**config.mk**
```make
export PLATFORM = asap7
export DESIGN_NAME = dff_bank_arb
export DESIGN_NICKNAME = d
export VERILOG_FILES = /design/src/rtl/dff_bank_arb.sv
export SDC_FILE = /design/constraint.sdc
export NUM_CORES = 1
export LEC_CHECK = 0
export BUFFER_PORTS_ARGS = -buffer_cell BUFx3_ASAP7_75t_R
export CORE_MARGIN = 3
export CORE_UTILIZATION = 30
export CORNER = TC
export DETAILED_ROUTE_END_ITERATION = 10
export GPL_TIMING_DRIVEN = 0
export HOLD_SLACK_MARGIN = 10.0
export PLACE_DENSITY_LB_ADDON = 0.08
export SETUP_SLACK_MARGIN = 2.0
export SYNTH_ARGS = -nofsm -noshare
export SYNTH_HDL_FRONTEND = slang
export SYNTH_SLANG_ARGS = --single-unit
```
**constraint.sdc**
```tcl
# times in ps, capacitances in fF
create_clock -name C -period 580 [get_ports C]
set_input_delay 29 -clock C [delete_from_list [all_inputs] [get_ports C]]
set_output_delay 29 -clock C [all_outputs]
set_load 2 [all_outputs]
```
**src/rtl/dff_bank_arb.sv**
```systemverilog
// dff_bank_arb: round-robin arbiter driving the single write port of a dff register bank
// Ports: C clock, nR sync active-low reset, req/lock per-requester, addr/data packed per requester,
//        gnt one-hot registered grant, bank_we/bank_addr/bank_d registered write port, busy burst flag.
// Optional lock bursts are built only when DFF_ARB_LOCK_EN is defined.
module dff_bank_arb #(
  parameter int N = 4,
  parameter int W = 8,
  parameter int AW = 2,
  parameter int HOLD_MAX = 15
) (
  input  logic            C,
  input  logic            nR,
  input  logic [N-1:0]    req,
  input  logic [N-1:0]    lock,
  input  logic [N*AW-1:0] addr,
  input  logic [N*W-1:0]  data,
  output logic [N-1:0]    gnt,
  output logic            bank_we,
  output logic [AW-1:0]   bank_addr,
  output logic [W-1:0]    bank_d,
  output logic            busy
);
  localparam int LW = N > 1 ? $clog2(N) : 1;
  logic [LW-1:0] last, win, pick;
  logic [N-1:0] elig;
  logic found, take;
  // A requester whose grant is showing this cycle sits out one edge.
  always_comb begin
    elig = req & ~gnt;
    win = last;
    found = 1'b0;
    for (int k = 1; k <= N; k++) begin
      if (!found && elig[(int'(last) + k) % N]) begin
        found = 1'b1;
        win = LW'((int'(last) + k) % N);
      end
    end
  end
`ifdef DFF_ARB_LOCK_EN
  localparam int CW = $clog2(HOLD_MAX + 1);
  typedef enum logic {IDLE, BURST} state_t;
  state_t state, state_n;
  logic [CW-1:0] cnt, cnt_n;
  logic hold;
  // The burst owner is always last, since last tracks the most recent winner.
  always_comb begin
    hold = state == BURST && req[last] && lock[last] && cnt < CW'(HOLD_MAX);
    take = hold | found;
    pick = hold ? last : win;
    state_n = hold ? BURST : (found && lock[win]) ? BURST : IDLE;
    cnt_n = hold ? cnt + CW'(1) : (found && lock[win]) ? CW'(1) : '0;
  end
  always_ff @(posedge C) begin
    if (!nR) begin
      state <= IDLE;
      cnt <= '0;
    end else begin
      state <= state_n;
      cnt <= cnt_n;
    end
  end
  assign busy = state == BURST;
`else
  logic unused_lock;
  assign unused_lock = ^lock;
  assign take = found;
  assign pick = win;
  assign busy = 1'b0;
`endif
  always_ff @(posedge C) begin
    if (!nR) begin
      gnt <= '0;
      bank_we <= 1'b0;
      bank_addr <= '0;
      bank_d <= '0;
      last <= LW'(N - 1);
    end else begin
      gnt <= take ? N'(1) << pick : '0;
      bank_we <= take;
      if (take) begin
        bank_addr <= addr[int'(pick)*AW +: AW];
        bank_d <= data[int'(pick)*W +: W];
        last <= pick;
      end
    end
  end
endmodule

```
Yosys cells after proc, flatten, opt, wreduce, memory -nomap -nowiden. Index checks and enable logic that the tools add are counted.

Bits in registers: 17.

Shift-type cells: 3. $add $sub $neg: 4. Multiplexer cells: 20. Bitwise operators: 6. Reductions and logical operators: 11. Magnitude comparators: 4.

Operators with widths (count): variable part select 32 x 6 -> 8 bit (1); less-than comparator 3 x 4 -> 1 bit (second input constant) (4); 2-to-1 mux 1 bit (12); binary-select mux 1 bit (select 2 bit) (4); 2-to-1 mux 2 bit (4); OR reduction 2 bit (4); variable part select 8 x 4 -> 2 bit (1); adder 2 x 1 -> 2 bit (second input constant) (2); adder 2 bit (second input constant) (2); AND 1 bit (first input constant) (4); AND 4 bit (1); inverter 4 bit (1); << shifter 1 x 2 -> 4 bit (first input constant) (1); logical AND 1 bit (3); logical NOT 1 bit (3); AND reduction 2 bit (1).

Longest topological paths before layout. Gate-level depths: netlist of run 1.

Word-level depth: 17. Gate-level depth with buffers: 8.

Worst setup path before layout of run 1. OpenSTA, ideal clock, no wires.

Path kind: register to register. From: register last[0]. To: register bank_addr[0]. Period minus slack after synthesis: 266.7 ps. Arrival: 246.6 ps. Path slack: 313.3 ps. Path buffers: 2. Stages on the path, launching flop included: 9. Cell sequence: DFFHQNx1 > BUFx6f > AND3x1 > OR3x2 > OA21x2 > NAND2x2 > BUFx3 > AO21x1 > AO222x2.

Longest elaborated chain between the ends: 15. Elaborated cells on any way between the ends: 31.

Ends and longest elaborated chain: start: declaration (RTL line 24) `logic [LW-1:0] last, win, pick;`; start signal: assignment (RTL line 76) `last <= LW'(N - 1);`; start signal: assignment (RTL line 83) `last <= pick;`; adder 2 x 1 -> 2 bit (RTL line 33, 35); binary-select mux 1 bit (select 2 bit) (RTL line 33) `if (!found && elig[(int'(last) + k) % N]) begin`; 2-to-1 mux 1 bit (not written as such) (2 in a row) (RTL line 33); 2-to-1 mux 1 bit (RTL line 33); logical NOT 1 bit (RTL line 33); logical AND 1 bit (RTL line 33); 2-to-1 mux 1 bit (RTL line 33); logical NOT 1 bit (RTL line 33); logical AND 1 bit (RTL line 33); 2-to-1 mux 1 bit (RTL line 33); logical NOT 1 bit (RTL line 33); logical AND 1 bit (RTL line 33); 2-to-1 mux 2 bit (RTL line 33); variable part select 8 x 4 -> 2 bit (RTL line 81) `bank_addr <= addr[int'(pick)*AW +: AW];`; end signal: assignment (RTL line 81); end: declaration (RTL line 19) `output logic [AW-1:0] bank_addr,`.

Parallel ways exist; a longest one is shown, timed or not. The select of a mux whose other input is x is not followed. A chain may end at the register's enable or synchronous reset.

Worst setup path after layout of run 1. Ends and elaborated chain as after synthesis.

==> out/results.txt, run 1 <==
Via/cell ratio: 5.74
HPWL after DPL: 457 um
H-tree Lvls: 1
Final WL: 529 um
Xor/xnor share of the synthesized area: 0
Global Route M4 Usage: 0.0405
CTS Buffer Depth: 2
Register area share after synthesis: 0.323
Reg2reg end: bank_addr[0]
Row cnt: 25
P&R area growth vs syn: 46.5%
Maximum vdd drop: 0.00148 V
Post-CTS setup buffer count: 0
Drt pass-1 iters: 3
Slew Viols, Final: 0
Nets: 244
DR iter-0 viols: 82
Num ports: 66
CP Capture Type: register
Seq pwr share: 0.297
Port Buffers: 60
Synthesized Nets: 179
Count of hold-fix buffers inserted at cts: 0
Post-layout util: 0.471
Main combinational cell family by area after synthesis: compound AO/OA/AOI/OAI gates
PnR worst setup slack: 296 ps
RSZ-0062 raised after global routing: no
Combinational power share: 0.581
Setup violators final: 0
Remaining antenna violation count after routing: 0
Highest clock rate: 3530 MHz
Via count: 1,395
Gp weighted congestion: 0.488
Setup_tns: 0 ps
Gate Count Post-Synth: 129
Final Cell Area: 22.5 um2
Number of distinct library cells after synthesis: 25
Critical Path Fanout Max: 10
CTS resizes: 0
First-pass GRT wire length: 769 um
GR Util M3: 0.0507
CP max-delay cell: DFFHQNx1
Aggregate global routing overflow: 0
Power Total: 0.196 mW
Synth area leader: DFFHQNx1
Worst Hold Class: input pin to register
GR Util All Layers: 0.0360
Clock buffers created by TritonCTS: 3
Maximum capacitance violations: 0
Final period utilization: 0.489
Min cycle time layout: 284 ps
DR WL/cell: 2.18 um
Rel. slew slack: 0.857
Placed inst area: 22.0 um2
Simple-gate portion of the synthesized area: 0.253
Root Driver: BUFx2
CTS tree: built
CP cell instances: BUFx6f, AND3x1, OR3x2, OA21x2, NAND2x2, BUFx3, AO21x1, AO222x2
DR DRC count: 0
Die area: 173 um2
Worst setup SP type: register
Pre-CTS WS: 297 ps
Synth Register Bits: 17
Switching Fraction: 0.349
Crit. Startpoint: last[0]
Clock-pin slew on the worst setup and hold paths: 30 ps
Ys Warns: 1
WP data required: 615 ps
Top cell type's share of synthesized area: 0.323
Busiest layer in global routing: M2
Mapped Area: 15.3 um2
Global Route M2 Usage: 0.0629
Die Y: 13.2 um
ANT cells: 0
Int Pwr: 0.127 mW
Fin. Hold Viols: 0
Setup CP Type: register to register
Top cells by area, synth: DFFHQNx1 (32%), AND3x1 (14%), AO21x1 (12%), AO222x2 (11%), INVx1 (5.1%)
Vias in the first global route: 1,366
R2R Setup Slk: 296 ps
Outcome: finished clean
Fraction of layout cells with a size suffix above 1: 0.518
Reg2reg path depth: 8
Slowest stage delay, CP: 57 ps
NetSw: 0.0682 mW
Critical path endpoint: bank_addr[0]
Worst-skew pair later-pin latency: 45 ps
Clk sinks: 17
Adder-cell share of the synthesized area: 0
Starting Density: 0.321
Post-synthesis compound-gate area fraction: 0.287
Clock skew: 3.70 ps
Syn avg cell area: 0.119 um2
Leak: 20.2 nW
Most frequent cells in the layout: BUFx3 (64), AND3x1 (24), AO21x1 (21), INVx1 (18), DFFHQNx1 (17)
Most common cell after layout, fill and taps aside: BUFx3
Die width: 13.2 um
Clock share of power: 0.122
Reg-to-Reg Start: last[0]
Power Density: 8710 nW/um2
Core area: 47.7 um2
Slew @ Worst Pin: 45.9 ps
Pin count of the biggest net entering global routing: 11
WP data arrival: 318 ps
worst min path at each step:
stage / start / to / slack (ps) / depth (start not counted)
after floorplan: nR / bank_we / 53 / 2
after global placement: last[0] / last[0] / 69 / 2
after detailed placement: last[1] / last[1] / 69 / 2
after CTS: nR / bank_we / 16 / 3
after global routing: nR / bank_we / 15 / 3
final: nR / bank_we / 18 / 3
routing by layer:
layer  share of wire  vias to the layer above  wire [um]
M7                 0                        -          0
M6                 0                        0          0
M5              0.11                        2         57
M4              0.22                       35        118
M3              0.33                       93        177
M2              0.33                      681        175
M1                 -                      584          -
cells by family after synthesis:
family,after synthesis
buffers and inverters,31
other,1
DFF,17
and+or+nand+nor,42
AOI/OAI and AO/OA,38
cell usage after synthesis:
library cell,n
OR3x2,1
OA211x2,1
AND2x2,3
INVx1,18
OR2x2,2
BUFx6f,3
DFFHQNx1,17
NAND2x1,5
BUFx2,5
OA21x2,2
AND4x2,2
AOI22x1,1
AO21x2,1
NOR2x1,1
NAND3x1,1
AND3x1,24
NAND2x2,1
OR3x1,2
BUFx4f,1
AO222x2,10
TIELOx1,1
AO22x1,1
AOI21x1,1
BUFx3,4
AO21x1,21
registers in the layout, indices dropped and copies added, names as in the netlist:
| register | count |
|---|---|
| gnt | 4 |
| bank_d | 8 |
| bank_we | 1 |
| last | 2 |
| bank_addr | 2 |
worst max-delay path: cells and delay by family, from the launching register on:
family	cells	cell delay (ps)
buf+inv	2	54
simple gates	3	78
flops	1	57
compound gates	3	79
metrics by stage:
step           instances  hold slack [ps]
2_1_floorplan        129             52.7
3_3_place_gp         239             68.9
3_5_place_dp         239             69.3
4_1_cts              243             16.3
5_1_grt              243             15.5
6_report             243             17.6
power groups by stage:
stage / Combinational, mW / Sequential (mW) / Clock [mW]
2_1_floorplan: 0.0834 / 0.0594 / 0
3_5_place_dp: 0.115 / 0.0599 / 0
4_1_cts: 0.115 / 0.0581 / 0.0244
5_1_grt: 0.120 / 0.0586 / 0.0256
6_report: 0.114 / 0.0581 / 0.0240
3_3_place_gp: 0.114 / 0.0599 / 0
layout make-up:
| cell class | instances | area [um2] |
|---|---|---|
| Timing Repair Buffer | 60 | 5.25 |
| Tie cell | 1 | 0.0437 |
| Sequential cell | 17 | 4.96 |
| Multi-Input combinational cell | 80 | 8.28 |
| Inverter | 18 | 0.787 |
| Buffer | 13 | 1.27 |
| Fill cell | 279 | 25.3 |
| Tap cell | 50 | 1.46 |
| Clock buffer | 4 | 0.423 |
No activity file was read; power rests on OpenSTA's default activity.
==> inputs of run 2 (changes only) <==
--- a/config.mk
+++ b/config.mk
@@ -5,6 +5,7 @@
 export SDC_FILE = /design/constraint.sdc
 export NUM_CORES = 1
 export LEC_CHECK = 0
+export ABC_AREA = 1
 export BUFFER_PORTS_ARGS = -buffer_cell BUFx3_ASAP7_75t_R
 export CORE_MARGIN = 3
 export CORE_UTILIZATION = 30
==> constraint.sdc (replaced) <==
# times in ps, capacitances in fF
create_clock -name C -period 280 [get_ports C]
set_input_delay 14 -clock C [delete_from_list [all_inputs] [get_ports C]]
set_output_delay 14 -clock C [all_outputs]
set_load 2 [all_outputs]
==> out/results.txt, run 2 <==
Async set-reset flop share out of synthesis: 0 (unchanged)
Die width: 14.7 um (was 13.2 um)
Worst-skew pair later-pin latency: 45 ps (about the same)
Starting Density: 0.312 (was 0.321)
Slew @ Worst Pin: 53.1 ps (was 45.9 ps)
H-tree Lvls: 1 (unchanged)
CP Capture Type: register (unchanged)
DR iter-0 viols: 12 (was 82)
Min cycle time layout: 315 ps (was 284 ps)
Syn avg cell area: 0.111 um2 (was 0.119 um2)
HPWL after DPL: 518 um (was 457 um)
GR Util All Layers: 0.0361 (was 0.0360)
Row cnt: 31 (was 25)
Maximum capacitance violations: 0 (unchanged)
Top cell type's share of synthesized area: 0.232 (was 0.323)
Violated checks: negative setup slack
Setup CP Type: register to register (unchanged)
Synth Flop Type: DFFHQNx1 (unchanged)
DR DRC count: 0 (unchanged)
Top Registers: bank_d (8), gnt (4) (unchanged)
WP data required: 314 ps (was 615 ps)
Cells after DPL: 326 (was 239)
Clock skew: 3.47 ps (was 3.70 ps)
Gate Count Post-Synth: 204 (was 129)
Die Y: 14.7 um (was 13.2 um)
Setup violators final: 14 (was 0)
Nets: 371 (was 244)
Most frequent cells after synthesis: OAI21x1 (45), INVx1 (41), AND2x2 (21) (was AND3x1 (24), AO21x1 (21), INVx1 (18))
Num ports: 66 (unchanged)
Final WL: 632 um (was 529 um)
WP data arrival: 349 ps (was 318 ps)
Highest clock rate: 3170 MHz (was 3530 MHz)
Worst Hold Class: input pin to register (unchanged)
Synth Register Bits: 17 (unchanged)
Number of distinct library cells after synthesis: 25 (unchanged)
Synthesized Nets: 254 (was 179)
Most frequent cells in the layout: BUFx3 (71), BUFx2 (48), OAI21x1 (45), INVx1 (40), AND2x2 (20) (was BUFx3 (64), AND3x1 (24), AO21x1 (21), INVx1 (18), DFFHQNx1 (17))
Synth area leader: OAI21x1 (was DFFHQNx1)
Slew Viols, Final: 0 (unchanged)
Port Buffers: 60 (unchanged)
Vias in the first global route: 1,924 (was 1,366)
Max reg flops: 8 (unchanged)
First-pass GRT wire length: 959 um (was 769 um)
Clock buffers created by TritonCTS: 3 (unchanged)
DR WL/cell: 1.65 um (was 2.18 um)
Pin count of the biggest net entering global routing: 11 (unchanged)
PnR worst setup slack: -35.4 ps (was 296 ps)
Register area share after synthesis: 0.219 (was 0.323)
Mapped Area: 22.6 um2 (was 15.3 um2)
Die area: 215 um2 (was 173 um2)
Most flops, register: bank_d (unchanged)
Via count: 1,923 (was 1,395)
Post-Layout Cell Count: 382 (was 243)
Clock-pin slew on the worst setup and hold paths: 32 ps (was 30 ps)
Core area: 72.3 um2 (was 47.7 um2)
Top-count cell post-synth: OAI21x1 (was AND3x1)
ANT cells: 0 (unchanged)
Via/cell ratio: 5.03 (was 5.74)
Critical Path Fanout Max: 10 (unchanged)
Fin. Hold Viols: 0 (unchanged)
Gp weighted congestion: 0.498 (was 0.488)
Root Driver: BUFx2 (unchanged)
CTS Buffer Depth: 2 (unchanged)
CTS tree: built (unchanged)
Fraction of layout cells with a size suffix above 1: 0.497 (was 0.518)
Most common cell after layout, fill and taps aside: BUFx3 (unchanged)
Ys Warns: 1 (unchanged)
Clk sinks: 17 (unchanged)
Final period utilization: 1.13 (was 0.489)
Outcome: finished, violations left (was finished clean)
Rel. slew slack: 0.834 (was 0.857)
Remaining antenna violation count after routing: 0 (unchanged)
Worst setup SP type: register (unchanged)
Top cells by area, synth: OAI21x1 (23%), DFFHQNx1 (22%), AND2x2 (8.1%), INVx1 (7.9%), NAND2x1 (7.7%) (was DFFHQNx1 (32%), AND3x1 (14%), AO21x1 (12%), AO222x2 (11%), INVx1 (5.1%))
Aggregate global routing overflow: 0 (unchanged)
RSZ-0062 raised after global routing: yes (was no)
Drt pass-1 iters: 2 (was 3)
P&R area growth vs syn: 51.7% (was 46.5%)
==> run 2: cell families (layout without fill, tap and decap cells) <==
logic type                count (synthesis)  after routing  synth area share
xor gates and xnor gates                  4              4            0.0290
buffers and inverters                    56            172             0.148
other                                     1              1           0.00194
and+or+nand+nor                          69             69             0.298
DFF                                      17             17             0.219
AOI/OAI and AO/OA                        57             57             0.303
==> run 2: metal layers <==
metal	vias to the layer above	track usage	wire length, um
M1	855	-	-
M2	943	0.0612	212
M3	85	0.0603	246
M4	40	0.0341	102
M5	0	0.0249	70
M6	0	0	0
M7	-	0	0
==> run 2: path summary, 6_finish.rpt <==
path	start	to	slack, ps	depth (start not counted)
worst max register to register	last[0]	bank_d[3]	-35	10
worst max-delay path	last[0]	bank_d[3]	-35	10
worst min register to register	bank_d[6]	bank_d[6]	67	3
worst min-delay path	data[20]	bank_d[4]	17	6
==> run 2: timing repair <==
| action | 4_1_cts | 5_1_grt |
|---|---|---|
| setup endpoints to repair | 17 | 16 |
| gates resized for setup | 9 | 2 |
| endpoints found under the hold margin | 12 | 0 |
| pin swaps | 3 | 1 |
| hold buffers | 43 | 0 |
| setup buffers | 7 | 2 |
==> run 2: final cells by class <==
cell class                 count  area (um2)
fill                         423        38.0
multi-input combinational    130        14.4
timing repair buffer         112        9.17
sequential                    17        4.96
inverter                      45        2.06
tap                           62        1.81
buffer                        11        1.59
clock buffer                   4       0.292
tie                            1      0.0437
==> run 2: critical path, cell delays in order (launching register included) <==
cell and delay, ps:
DFFHQNx1 64, BUFx12 36, XNOR2x2 34, AOI21x1 11, NOR2x1 22, OAI21x1 20, XOR2x2 43, BUFx6f 24
AND2x2 22, NOR2x1 12, OAI21x1 13
==> run 2: metrics by stage <==
step                      setup slack [ps]  hold slack [ps]  utilization  TNS (ps)  instance area [um2]
after detailed placement             -52.1             29.4        0.410      -691                 29.6
after global routing                 -46.7             16.8        0.474      -535                 34.3
after floorplan                      -28.1             10.1            -      -328                 22.6
after CTS                            -38.3             16.0        0.471      -427                 34.0
final                                -35.4             16.9        0.474      -382                 34.3
after global placement               -50.1             29.2        0.410      -668                 29.6
Power of run 2 is not shown: default switching activity piles up to over one toggle a cycle in this logic, so the estimate is an artifact.
==> inputs of run 3 (changes only) <==
==> constraint.sdc (replaced) <==
# times in ps, capacitances in fF
create_clock -name C -period 280 [get_ports C]
set_input_delay 56 -clock C [delete_from_list [all_inputs] [get_ports C]]
set_output_delay 56 -clock C [all_outputs]
set_load 2 [all_outputs]
==> out/results.txt, run 3 (same netlist as run 2, synthesis figures left out) <==
Worst setup SP type: register (unchanged)
Pin count of the biggest net entering global routing: 11 (unchanged)
P&R area growth vs syn: 37.8% (was 51.7%)
Clock-pin slew on the worst setup and hold paths: 30 ps (was 32 ps)
Row cnt: 31 (unchanged)
Top Registers: bank_d (8), gnt (4) (unchanged)
Drt pass-1 iters: 2 (unchanged)
Via/cell ratio: 5.17 (was 5.03)
Fillers: 424 (was 423)
DR iter-0 viols: 16 (was 12)
Final Cell Area: 31.1 um2 (was 34.3 um2)
Outcome: finished, violations left (unchanged)
Slew Viols, Final: 0 (unchanged)
CP max-delay cell: DFFHQNx1 (unchanged)
Setup violators final: 14 (unchanged)
Slowest stage delay, CP: 64 ps (about the same)
Critical path endpoint: bank_d[3] (unchanged)
CTS tree: built (unchanged)
Remaining antenna violation count after routing: 0 (unchanged)
Num ports: 66 (unchanged)
Violated checks: negative setup slack (unchanged)
Area of the multi-input gates: 14.4 um2 (unchanged)
Starting Density: 0.312 (unchanged)
Register Area: 4.96 um2 (unchanged)
Placed inst area: 29.6 um2 (unchanged)
DR WL M3: 228 um (was 246 um)
Clock buffers created by TritonCTS: 3 (unchanged)
Final WL: 599 um (was 632 um)
Vias in the first global route: 1,737 (was 1,924)
DR WL M4: 108 um (was 102 um)
DRT M2 WL: 200 um (was 212 um)
Critical path's top delay family: XOR/XNOR gates (unchanged)
CP cell instances: BUFx12, XNOR2x2, AOI21x1, NOR2x1, OAI21x1, XOR2x2, BUFx6f, AND2x2, NOR2x1, OAI21x1 (unchanged)
CP Capture Type: register (unchanged)
CP Depth: 10 (unchanged)
Aggregate global routing overflow: 0 (unchanged)
R2R Setup Slk: -36 ps (was -35 ps)
HPWL after DPL: 518 um (unchanged)
H-tree Lvls: 1 (unchanged)
First-pass GRT wire length: 887 um (was 959 um)
Most frequent cells in the layout: BUFx3 (71), OAI21x1 (45), INVx1 (40), AND2x2 (20), NAND2x1 (19) (was BUFx3 (71), BUFx2 (48), OAI21x1 (45), INVx1 (40), AND2x2 (20))
Most flops, register: bank_d (unchanged)
Highest clock rate: 3170 MHz (about the same)
ANT cells: 0 (unchanged)
Die area: 215 um2 (unchanged)
Clock skew: 3.75 ps (was 3.47 ps)
Rel. slew slack: 0.835 (was 0.834)
Slew @ Worst Pin: 52.9 ps (was 53.1 ps)
RSZ-0062 raised after global routing: yes (unchanged)
Max reg flops: 8 (unchanged)
Critical Path Fanout Max: 10 (unchanged)
Most common cell after layout, fill and taps aside: BUFx3 (unchanged)
Count of hold-fix buffers inserted at cts: 0 (was 43)
WP data required: 314 ps (about the same)
Reg2reg path depth: 10 (unchanged)
Maximum capacitance violations: 0 (unchanged)
Gp weighted congestion: 0.498 (unchanged)
CTS Buffer Depth: 2 (unchanged)
Setup CP Type: register to register (unchanged)
Reg-to-Reg Start: last[0] (unchanged)
Root Driver: BUFx2 (unchanged)
Crit. Startpoint: last[0] (unchanged)
Clk sinks: 17 (unchanged)
Fraction of layout cells with a size suffix above 1: 0.419 (was 0.497)
Core area: 72.3 um2 (unchanged)
GR Util All Layers: 0.0337 (was 0.0361)
Worst Hold Class: input pin to register (unchanged)
Min cycle time layout: 316 ps (was 315 ps)
PnR worst setup slack: -35.6 ps (was -35.4 ps)
Via count: 1,754 (was 1,923)
Die width: 14.7 um (unchanged)
Final period utilization: 1.13 (about the same)
Worst Path Buf+Inv: 2 (unchanged)
DR WL/cell: 1.77 um (was 1.65 um)
DR DRC count: 0 (unchanged)
Worst-skew pair later-pin latency: 45 ps (about the same)
Die Y: 14.7 um (unchanged)
Port Buffers: 60 (unchanged)
WP data arrival: 350 ps (was 349 ps)
Reg2reg end: bank_d[3] (unchanged)
Nets: 328 (was 371)
Fin. Hold Viols: 0 (unchanged)
-- run 3: stage by stage --
stage                     setup TNS [ps]  hold WS [ps]  instances  worst slack (ps)   util
after global routing                -535          15.0        339             -46.7  0.431
after CTS                           -427          16.1        337             -38.3  0.427
final                               -385          17.8        339             -35.6  0.431
after detailed placement            -691          67.8        326             -52.1  0.410
after global placement              -668          67.7        326             -50.1  0.410
after floorplan                     -328          52.1        204             -28.1      -
-- run 3: layout make-up --
cell class                 instances  share of cell area
multi-input combinational        130               0.461
timing repair buffer              69               0.194
sequential                        17               0.159
inverter                          45              0.0660
tap                               62              0.0581
buffer                            11              0.0510
clock buffer                       4             0.00936
tie                                1             0.00140
-- run 3: worst reg2reg max path: stages (launching register included) --
cell and delay (ps):
DFFHQNx1 64, BUFx12 36, XNOR2x2 35, AOI21x1 11
NOR2x1 22, OAI21x1 20, XOR2x2 43, BUFx6f 24
AND2x2 24, NOR2x1 12, OAI21x1 13
-- run 3: metal layers --
metal / track usage / up-vias / part of all wire
M5: 0.0223 / 0 / 0.10
M1: - / 769 / -
M6: 0 / 0 / 0
M4: 0.0343 / 36 / 0.18
M3: 0.0545 / 87 / 0.38
M2: 0.0580 / 862 / 0.33
M7: 0 / - / 0
-- run 3: worst min path at each step --
| stage | start | endpoint | slack, ps | depth (start not counted) |
|---|---|---|---|---|
| after floorplan | nR | last[0] | 52 | 1 |
| after global placement | bank_addr[0] | bank_addr[0] | 68 | 3 |
| after detailed placement | bank_d[6] | bank_d[6] | 68 | 3 |
| after CTS | nR | last[1] | 16 | 2 |
| after global routing | nR | last[1] | 15 | 2 |
| final | nR | last[1] | 18 | 2 |
-- run 3: what timing repair did --
item / in CTS / in global routing
endpoints found under the setup margin: 17 / 16
endpoints found under the hold margin: 0 / 0
pin swaps: 3 / 1
resized for setup: 9 / 2
setup buffers: 7 / 2
Power of run 3 is left out for the same reason.
